<file path="src/rtl/parity_arbiter.sv">
`default_nettype none
// ============================================================================
// Module   : parity_arbiter
// Brief    : Round-robin arbiter/sequencer sharing one parity engine among
//            NUM_REQ requesters. Define PARITY_ARB_TIMEOUT_EN for a watchdog.
// Revision : 1.0 - initial release
// ============================================================================
module parity_arbiter #(
  parameter int NUM_REQ = 4,
  parameter int TIMEOUT = 64
) (
  input  logic                 clk,
  input  logic                 rst,
  input  logic [NUM_REQ-1:0]   req,
  input  logic [8*NUM_REQ-1:0] req_data,
  output logic [NUM_REQ-1:0]   gnt,
  output logic [NUM_REQ-1:0]   done,
  output logic                 result_odd,
  output logic                 result_err,
  output logic                 eng_start,
  output logic [7:0]           eng_data,
  input  logic                 eng_busy,
  input  logic                 eng_even,
  input  logic                 eng_odd
);

  localparam int                 c_PTR_W    = $clog2(NUM_REQ);
  localparam logic [c_PTR_W-1:0] c_LAST_IDX = c_PTR_W'(NUM_REQ - 1);
  localparam logic [c_PTR_W-1:0] c_ONE      = c_PTR_W'(1);

  if (NUM_REQ < 2 || NUM_REQ > 8 || TIMEOUT < 1) begin : g_param_check
    $error("parity_arbiter: NUM_REQ must be 2..8 and TIMEOUT must be >= 1");
  end

  typedef enum logic [2:0] {
    S_IDLE      = 3'd0,
    S_START     = 3'd1,
    S_WAIT_BUSY = 3'd2,
    S_RUN       = 3'd3,
    S_DONE      = 3'd4
  } state_t;

  state_t               r_state;
  state_t               w_state_nxt;
  logic [NUM_REQ-1:0]   r_gnt;
  logic [c_PTR_W-1:0]   r_last;
  logic [7:0]           r_eng_data;
  logic                 r_result_odd;
  logic                 r_result_err;

  logic [c_PTR_W-1:0]   w_cand;
  logic [c_PTR_W-1:0]   w_win_idx;
  logic                 w_win_valid;
  logic [NUM_REQ-1:0]   w_win_onehot;
  logic                 w_grant;
  logic                 w_tmo;

  // Search starts one past the last winner so every requester gets its turn.
  always_comb begin
    w_win_valid = 1'b0;
    w_win_idx   = '0;
    w_cand      = (r_last == c_LAST_IDX) ? '0 : r_last + c_ONE;
    for (int k = 0; k < NUM_REQ; k++) begin
      if (!w_win_valid && req[w_cand]) begin
        w_win_valid = 1'b1;
        w_win_idx   = w_cand;
      end
      w_cand = (w_cand == c_LAST_IDX) ? '0 : w_cand + c_ONE;
    end
  end

  assign w_win_onehot = NUM_REQ'(1) << w_win_idx;
  // The engine has no reset; a job abandoned by our reset may still be running.
  assign w_grant      = (r_state == S_IDLE) && w_win_valid && !eng_busy;

  always_comb begin
    w_state_nxt = r_state;
    case (r_state)
      S_IDLE:      if (w_grant) w_state_nxt = S_START;
      S_START:     w_state_nxt = S_WAIT_BUSY;
      S_WAIT_BUSY: begin
        if (eng_busy)   w_state_nxt = S_RUN;
        else if (w_tmo) w_state_nxt = S_DONE;
      end
      S_RUN:       if (!eng_busy || w_tmo) w_state_nxt = S_DONE;
      S_DONE:      w_state_nxt = S_IDLE;
      default:     w_state_nxt = S_IDLE;
    endcase
  end

`ifdef PARITY_ARB_TIMEOUT_EN
  localparam int c_CNT_W = $clog2(TIMEOUT + 1);

  logic [c_CNT_W-1:0] r_tmo_cnt;

  // Restarts from zero on every state change, so each wait gets its own budget.
  always_ff @(posedge clk) begin
    if (rst || (w_state_nxt != r_state)) begin
      r_tmo_cnt <= '0;
    end else if ((r_state == S_WAIT_BUSY) || (r_state == S_RUN)) begin
      r_tmo_cnt <= r_tmo_cnt + c_CNT_W'(1);
    end
  end

  assign w_tmo = ((r_state == S_WAIT_BUSY) || (r_state == S_RUN)) &&
                 (r_tmo_cnt == c_CNT_W'(TIMEOUT - 1));
`else
  assign w_tmo = 1'b0;
`endif

  always_ff @(posedge clk) begin
    if (rst) begin
      r_state      <= S_IDLE;
      r_gnt        <= '0;
      r_last       <= c_LAST_IDX;
      r_eng_data   <= 8'h00;
      r_result_odd <= 1'b0;
      r_result_err <= 1'b0;
    end else begin
      r_state <= w_state_nxt;
      case (r_state)
        S_IDLE: begin
          if (w_grant) begin
            r_gnt      <= w_win_onehot;
            r_eng_data <= req_data[{w_win_idx, 3'b000} +: 8];
            r_last     <= w_win_idx;
          end
        end
        S_WAIT_BUSY: begin
          if (!eng_busy && w_tmo) begin
            r_result_odd <= 1'b0;
            r_result_err <= 1'b1;
          end
        end
        S_RUN: begin
          if (!eng_busy) begin
            r_result_odd <= eng_odd;
            r_result_err <= (eng_odd == eng_even);
          end else if (w_tmo) begin
            r_result_odd <= 1'b0;
            r_result_err <= 1'b1;
          end
        end
        S_DONE: begin
          r_gnt        <= '0;
          r_eng_data   <= 8'h00;
          r_result_odd <= 1'b0;
          r_result_err <= 1'b0;
        end
        default: begin
          r_gnt <= r_gnt;
        end
      endcase
    end
  end

  assign gnt        = r_gnt;
  assign done       = (r_state == S_DONE) ? r_gnt : '0;
  assign eng_start  = (r_state == S_START);
  assign eng_data   = r_eng_data;
  assign result_odd = r_result_odd;
  assign result_err = r_result_err;

endmodule
`default_nettype wire

</file>
<file path="config.mk">
export PLATFORM = asap7
export DESIGN_NAME = parity_arbiter
export DESIGN_NICKNAME = d
export VERILOG_FILES = /design/src/rtl/parity_arbiter.sv
export SDC_FILE = /design/constraint.sdc
export NUM_CORES = 1
export LEC_CHECK = 0
export BUFFER_PORTS_ARGS = -buffer_cell BUFx4_ASAP7_75t_R
export CAP_MARGIN = 20
export CORE_MARGIN = 1.2
export CORE_UTILIZATION = 30
export CORNER = BC
export CTS_CLUSTER_SIZE = 14
export DETAILED_ROUTE_END_ITERATION = 7
export GPL_TIMING_DRIVEN = 0
export PLACE_DENSITY = 0.62
export SYNTH_ARGS = -nofsm -noshare
export SYNTH_HDL_FRONTEND = slang
export SYNTH_SLANG_ARGS = --single-unit
</file>
<file path="constraint.sdc">
# times in ps, capacitances in fF
create_clock -name clk -period 170 [get_ports clk]
set_input_delay 34 -clock clk [delete_from_list [all_inputs] [get_ports clk]]
set_output_delay 34 -clock clk [all_outputs]
set_load 2 [all_outputs]
</file>
Yosys cells after proc, flatten, opt, wreduce, memory -nomap -nowiden:

Cells that the tools add are included.

* logic and storage cells: 77
* register bits after elaboration: 19
* output and inout port bits: 19

* equal/unequal tests: 12
* $add $sub $neg: 4
* shift operators: 2
* magnitude comparators: 4
* multiplexer cells: 33
* reduce and logical (&&, ||, !) cells: 16

Operator list (number)
* $shiftx 32x6->8: 1
* $mux 2: 8
* $pmux 8 s2: 1
* $lt 2x3->1 const B: 4
* $pmux 3 s4: 1
* $mux 1: 10
* $mux 3: 3
* $add 2x1->2 const B: 4
* $bmux 1 s2: 4
* $eq 2x2->1 const B: 4
* $mux 4: 2
* $mux 8: 1
* $pmux 4 s2: 1
* $eq 3x2->1 const B: 2
* $ne 2x2->1 const B: 3
* $reduce_and 2->1: 3
* $logic_and 1x1->1: 5
* $logic_not 1->1: 4
* $pmux 1 s2: 2
* $reduce_bool 2->1: 2
* $shl 1x2->4 const A: 1
* $eq 3x1->1 const B: 1
* $eq 3x3->1 const B: 1
* $logic_not 3->1: 1
* 2 further kinds: 2

Depth between registers and ports, before layout:

Gate-level depths: netlist of run 1.

* depth after elaboration: 18
* depth in mapped cells: 8
* gate-level depth less buffers: 6

Least setup slack after synthesis of run 1:

No wires, ideal clock.

* path type: reg-to-reg
* start point: register r_state[1]
* end point: register r_eng_data[0], in the netlist eng_data[0]
* data arrival time: 173.0 ps
* path slack: -18.3 ps
* path buffers: 0
* library setup time: 15.3 ps
* cell stages (with the launch flop): 7
* cell sequence: DFFHQNx1 > AND3x1 > AND3x1 > AND2x2 > AND3x2 > OA21x2 > AO221x2

* word-level cells in the longest chain between the ends: 5
* elaborated cells on any way between the ends: 8
* classes of those cells: 2 x eq/ne; 1 x mux; 5 x reduce/logical

RTL lines
* from (decl): line 43 `state_t r_state;`
* from (signal assigned): line 120 `r_state <= w_state_nxt;`
* $logic_not 3->1: line 74, 121
* $logic_and 1x1->1 (2 in series): line 74 `assign w_grant = (r_state == S_IDLE) && w_win_valid && !eng_busy;`
* $ne 2x2->1 (no line)
* $reduce_and 2->1 (no line)
* to (signal assigned): line 125 `r_eng_data <= req_data[{w_win_idx, 3'b000} +: 8];`
* to (decl): line 47 `logic [7:0] r_eng_data;`

Parallel ways exist; a longest one is shown, timed or not.
A chain may end at the register's enable or synchronous reset.

Worst setup path after layout of run 1:

* start point: register r_state[1]
* end point: register r_eng_data[3], in the netlist eng_data[3]

Same word-level chain as after synthesis.

==> impl_metrics.tcl, run 1 <==
set metrics [dict create \
    wire_per_inst_um 1.690 \
    finalWorstSetupSlack_ps -16.00 \
    synthesis.area_um2 18.91 \
    yosysSeqAreaShare_pct 29.30 \
    syn_inst 160 \
    first_pass_iters 2 \
    pre_cts_ws_ps -30.49 \
    status "finished with violations" \
    hold_path_class "primary input to flip-flop" \
    final_max_slew_viol_count 0 \
    yosysUniqueCellTypes 28 \
    critPathArrivalTime_ps 213 \
    insertion_delay_ps 36 \
    die_area_um2 106.9 \
    grt_usage_pct 5.664 \
    post_synth.cell_area_avg_um2 0.1182 \
    violations "setup timing" \
    grt_pass1_vias 1693 \
    cpPeakStageDelay_ps 46 \
    ir_drop_v 0.004409 \
    clk_path_buf_depth 2 \
    worst_clock_skew_ps 3.611 \
    hold_viol 0 \
    rsz0062_at_grt "yes" \
    seqPwrFrac_pct 35.7 \
    grt_start_max_net_pins 12 \
    overflow 0 \
    layout.nets 276 \
    area_growth_pct 51.97 \
    clock_tree.htree_level_count 1 \
    numCtsBuffers 3 \
    cts_tree "done" \
    synth.net_count 201 \
    p_sw_mw 0.1604 \
    clockPowerShare_pct 21.7 \
    vias 1716 \
    swShare_pct 28.75 \
    place_congestion 0.5234 \
    tightest_slew_ps 54.70 \
    intPower_mw 0.3974 \
    cp_slowest_cell "DFFHQNx2" \
    cp_common_cell "AND3x4" \
    timing.max_cap.violations 0 \
    wirelength_um 490 \
    core_region_area_um2 59.60 \
    final_antenna_net_count 0 \
    drive_gt1_share_pct 59.40 \
    fin_tns_setup_ps -195.9 \
    path_buf_inv 1 \
    synth_seq_cells 19 \
    die_h_um 10.34 \
    insertedDiodeCount 0 \
    cts.sinks 19 \
    p_comb_share_pct 42.6 \
    drc 0 \
    path_class "flip-flop to flip-flop" \
    fin_crit_ps 186.0 \
    dp_hpwl_um 386.3 \
    finalSetupViolations 16 \
    powerDensity_mw_per_mm2 19410 \
    required_ps 197 \
    initial_core_util_pct 31.73 \
    portBuffers 58 \
    start_kind "flip-flop" \
    dr.first_iter.drc_count 17 \
    ys_warn_count 1 \
    fmax_mhz 5376 \
    clk_pin_slew_ps 28 \
    worst_setup_path_end_kind "flip-flop" \
    leakagePower_nw 20.22 \
    slew-limit-headroom_pct 82.91 \
    grt_pass1_wl_um 788 \
    io_pins 60 \
    fp.dieW_um 10.34 \
    vias_per_cell 5.917 \
    cp_cell_sequence "BUFx3 > AND3x4 > AND3x4 > AND2x4 > AND3x4 > OA21x2 > AO221x2" \
    clockRootBuffer "BUFx2" \
    cts_hold_buf 0 \
    cp_top_family "simple AND/OR/NAND/NOR gates" \
    rows 28 \
    crit_path_max_fanout 8 \
    fin_crit_sh_pct 109.4 \
]
## power by group through the flow
stage                     registers (mW)  clock network, mW  logic (mW)
after floorplan                    0.206                  0       0.142
after global placement             0.207                  0       0.208
after detailed placement           0.207                  0       0.208
after CTS                          0.199              0.122       0.237
after global routing               0.200              0.126       0.248
final                              0.199              0.121       0.238
## synth_stat cells (all sizes together)
cell type | count | area share (%)
AND2 | 7 | 3.9
AND3 | 15 | 7.0
AND4 | 1 | 0.54
AO21 | 11 | 5.1
AO221 | 8 | 6.7
AOI21 | 5 | 3.1
BUF | 7 | 4.9
DFFHQN | 19 | 29
INV | 23 | 5.3
NAND2 | 5 | 2.3
NAND3 | 1 | 0.85
NOR2 | 8 | 3.7
OA21 | 30 | 16
OA211 | 1 | 0.62
OAI21 | 3 | 1.9
OAI22 | 2 | 1.5
OR2 | 4 | 1.9
OR3 | 7 | 3.4
OR4 | 2 | 1.1
XOR2 | 1 | 0.85
## path summary, 6_finish.rpt
path,end,cells after the start,from,slack (ps)
hold reg to reg,r_state[1],1,r_state[2],48
setup / recovery,eng_data[3],7,r_state[1],-16
setup reg to reg,eng_data[3],7,r_state[1],-16
hold / removal,r_state[0],2,rst,7
## per-stage QoR
step                      cells  hold WS, ps  total power [mW]  util, %  cell area, um^2
after floorplan             160        42.34            0.3481        -            19.04
after global placement      274        44.57            0.4147    44.62            26.59
after detailed placement    274        44.76            0.4152    44.62            26.59
after CTS                   288        6.301            0.5583    47.92            28.56
after global routing        290        4.805            0.5744    48.21            28.74
final                       290        6.586            0.5579    48.21            28.74
## cells by family after synthesis
logic type,count (synthesis),synth area share (%)
compound gates,60,35.08
simple gates,50,24.60
buf+inv,30,10.18
flops,19,29.30
xor+xnor,1,0.8481
## registers in the layout (all words and copies together) (netlist names)
signal      cells
eng_data        8
gnt             4
r_last          2
r_state         3
result_err      1
result_odd      1
## cells in the final DEF (no fill, tap or decap), drive strengths merged
cell type and n:
OR3 7, NAND2 5, OA21 31, BUF 79
NOR2 8, AND4 1, OR2 4, NAND3 1
AOI21 5, DFFHQN 19, INV 23, OR4 2
AND2 8, OAI21 3, XOR2 1, AO21 11
OAI22 2, OA211 1, AO221 8, AND3 15
## cell type report
cell class	count	area [um^2]
tap	56	1.633
buffer	5	0.7290
multi-input combinational	113	12.15
clock buffer	4	0.4520
inverter	23	1.021
timing repair buffer	70	7.203
fill	337	30.87
sequential	19	5.555
## what timing repair did
item | in CTS | in global routing
endpoints found under the hold margin | 0 | 0
pin swaps | 8 | 9
resized for setup | 14 | 0
endpoints found under the setup margin | 16 | 17
setup buffers | 10 | 2
cloned | 2 | 0
## per-layer routing
metal	wire length, um	track usage (%)	up-vias	share of wire [%]
M3	204	9.567	97	42
M4	29	1.414	51	5.9
M5	58	4.433	0	12
M7	0	0	-	0
M6	0	0	0	0
M2	197	12.58	860	40
M1	-	-	708	-
No activity file was read; power rests on OpenSTA's default activity.
==> run 2, diff against run 1 <==
--- a/config.mk
+++ b/config.mk
@@ -7,13 +7,14 @@
 export LEC_CHECK = 0
 export BUFFER_PORTS_ARGS = -buffer_cell BUFx4_ASAP7_75t_R
 export CAP_MARGIN = 20
+export CORE_ASPECT_RATIO = 1.25
 export CORE_MARGIN = 1.2
 export CORE_UTILIZATION = 30
 export CORNER = BC
 export CTS_CLUSTER_SIZE = 14
 export DETAILED_ROUTE_END_ITERATION = 7
 export GPL_TIMING_DRIVEN = 0
-export PLACE_DENSITY = 0.62
+export PLACE_DENSITY = 0.6
 export SYNTH_ARGS = -nofsm -noshare
 export SYNTH_HDL_FRONTEND = slang
 export SYNTH_SLANG_ARGS = --single-unit
==> constraint.sdc (replaced) <==
# times in ps, capacitances in fF
create_clock -name clk -period 180 [get_ports clk]
set_input_delay 36 -clock clk [delete_from_list [all_inputs] [get_ports clk]]
set_output_delay 36 -clock clk [all_outputs]
set_load 2 [all_outputs]
==> run 2 against run 1 <==
  * The run still ends with setup timing unresolved
  * Clock-buffer cell count is the same
  * Wire length shrank 6.1%
  * Power shrank 12%
  * Final cell count grew 2.1%
  * Utilization shrank 0.83 points
  * Combinational power shrank 7%
  * Via count shrank 3.2%
  * Critical path depth shrank 3
==> impl_metrics.tcl, run 2 (synthesis gave the netlist of run 1 again) <==
set metrics [dict create \
    layout_commonest_cell "BUFx4" \
    intPower_mw 0.3432 \
    grt_use_m2_pct 10.96 \
    seqPwrFrac_pct 38.4 \
    drive_gt1_share_pct 59.05 \
    rows 32 \
    leakagePower_nw 20.22 \
    clockRootBuffer "BUFx2" \
    layout_common_cells "BUFx4 (53), OA21x2 (30), INVx1 (21)" \
    slew-limit-headroom_pct 82.55 \
    hold_viol 0 \
    finalSetupViolations 12 \
    vias_per_cell 5.611 \
    path_buf_inv 1 \
    status "finished with violations" \
    cts_tree "done" \
    timing.max_cap.violations 0 \
    cpPeakStageDelay_ps 50 \
    rsz0062_at_grt "yes" \
    powerDensity_mw_per_mm2 17030 \
    m3_usage_pct 10.05 \
    p_sw_mw 0.1461 \
    initial_core_util_pct 31.18 \
    fmax_mhz 5456 \
    layout.nets 274 \
    insertedDiodeCount 0 \
    p_comb_share_pct 45.1 \
    path_class "flip-flop to output pin" \
    grt-busiest-layer "M2" \
    critPathArrivalTime_ps 147 \
    insertion_delay_ps 34 \
    clock_tree.htree_level_count 1 \
    swShare_pct 29.86 \
    largest_reg_flops 8 \
    overflow 0 \
    crit_path_max_fanout 5 \
    required_ps 144 \
    area_growth_pct 51.97 \
    wirelength_um 460 \
    clk_path_buf_depth 2 \
    grt_pass1_wl_um 730 \
    vias 1661 \
    drc 0 \
    finalWorstSetupSlack_ps -3.277 \
    ir_drop_v 0.003918 \
    hold_path_class "primary input to flip-flop" \
    gr-usage-m4_pct 1.352 \
    worst_clock_skew_ps 2.475 \
    cp_top_family "flip-flops" \
    die_area_um2 107.1 \
    dr.first_iter.drc_count 18 \
    fin_util_pct 47.38 \
    grt_pass1_vias 1725 \
    fin_crit_ps 183.3 \
    io_pins 60 \
    place_congestion 0.4926 \
    pre_cts_ws_ps -20.74 \
    fin_crit_sh_pct 101.8 \
    cp_slowest_cell "DFFHQNx1" \
    fp.dieW_um 9.501 \
    portBuffers 58 \
    cts.sinks 19 \
    clk_pin_slew_ps 25 \
    first_pass_iters 3 \
    cp_cell_sequence "NAND2x1 > OR2x6 > NOR2x1 > BUFx4f" \
    dp_hpwl_um 377 \
    final_max_slew_viol_count 0 \
    final_antenna_net_count 0 \
    violations "setup timing" \
    clockPowerShare_pct 16.5 \
    tightest_slew_ps 55.84 \
    worst_setup_path_end_kind "output pin" \
    wire_per_inst_um 1.554 \
    grt_start_max_net_pins 11 \
    die_h_um 11.28 \
    core_region_area_um2 60.65 \
    start_kind "flip-flop" \
    grt_usage_pct 5.379 \
    numCtsBuffers 3 \
]
[run 2: layout make-up]
cell class,instances,area [um^2]
sequential,19,5.555
timing repair buffer,69,7.188
clock buffer,4,0.2916
tap,64,1.866
fill,372,31.92
buffer,5,0.7290
multi-input combinational,112,12.07
inverter,23,1.035
[run 2: power by group through the flow]
stage               registers, mW  logic, mW  clock network, mW
finish                      0.188      0.221             0.0806
global route                0.189      0.231             0.0868
CTS                         0.188      0.219             0.0830
detailed placement          0.196      0.195                  0
global placement            0.195      0.195                  0
floorplan                   0.195      0.133                  0
[run 2: metal layers]
| layer | vias up | wire, um |
|---|---|---|
| M1 | 702 | - |
| M2 | 833 | 173 |
| M3 | 84 | 195 |
| M4 | 42 | 35 |
| M5 | 0 | 57 |
| M6 | 0 | 0 |
| M7 | - | 0 |
[run 2: path summary, 6_finish.rpt]
kind / startpoint / end / slack [ps] / cells after the start
worst max-delay path: r_state[0] / done[0] / -3 / 4
worst min-delay path: rst / gnt[3] / 10 / 2
worst max register to register: r_state[1] / eng_data[2] / -3 / 7
worst min register to register: eng_data[7] / eng_data[7] / 49 / 2
[run 2: timing repair]
| action | CTS | global route |
|---|---|---|
| cloned | 1 | 0 |
| setup buffers | 9 | 2 |
| pin swaps | 4 | 4 |
| hold buffers | 0 | 0 |
| resized for setup | 10 | 7 |
| endpoints found under the setup margin | 13 | 16 |
[run 2: metrics by stage]
stage          area [um^2]  power, mW  hold slack, ps  setup TNS [ps]  std cells
6_report             28.74     0.4893           10.39          -30.94        296
4_1_cts              28.43     0.4898           9.523          -55.29        295
3_3_place_gp         26.80     0.3902           46.31          -183.2        282
5_1_grt              28.74     0.5065           9.218          -91.05        296
2_1_floorplan        19.01     0.3280           42.34          -15.45        160
3_5_place_dp         26.80     0.3908           45.86          -183.4        282
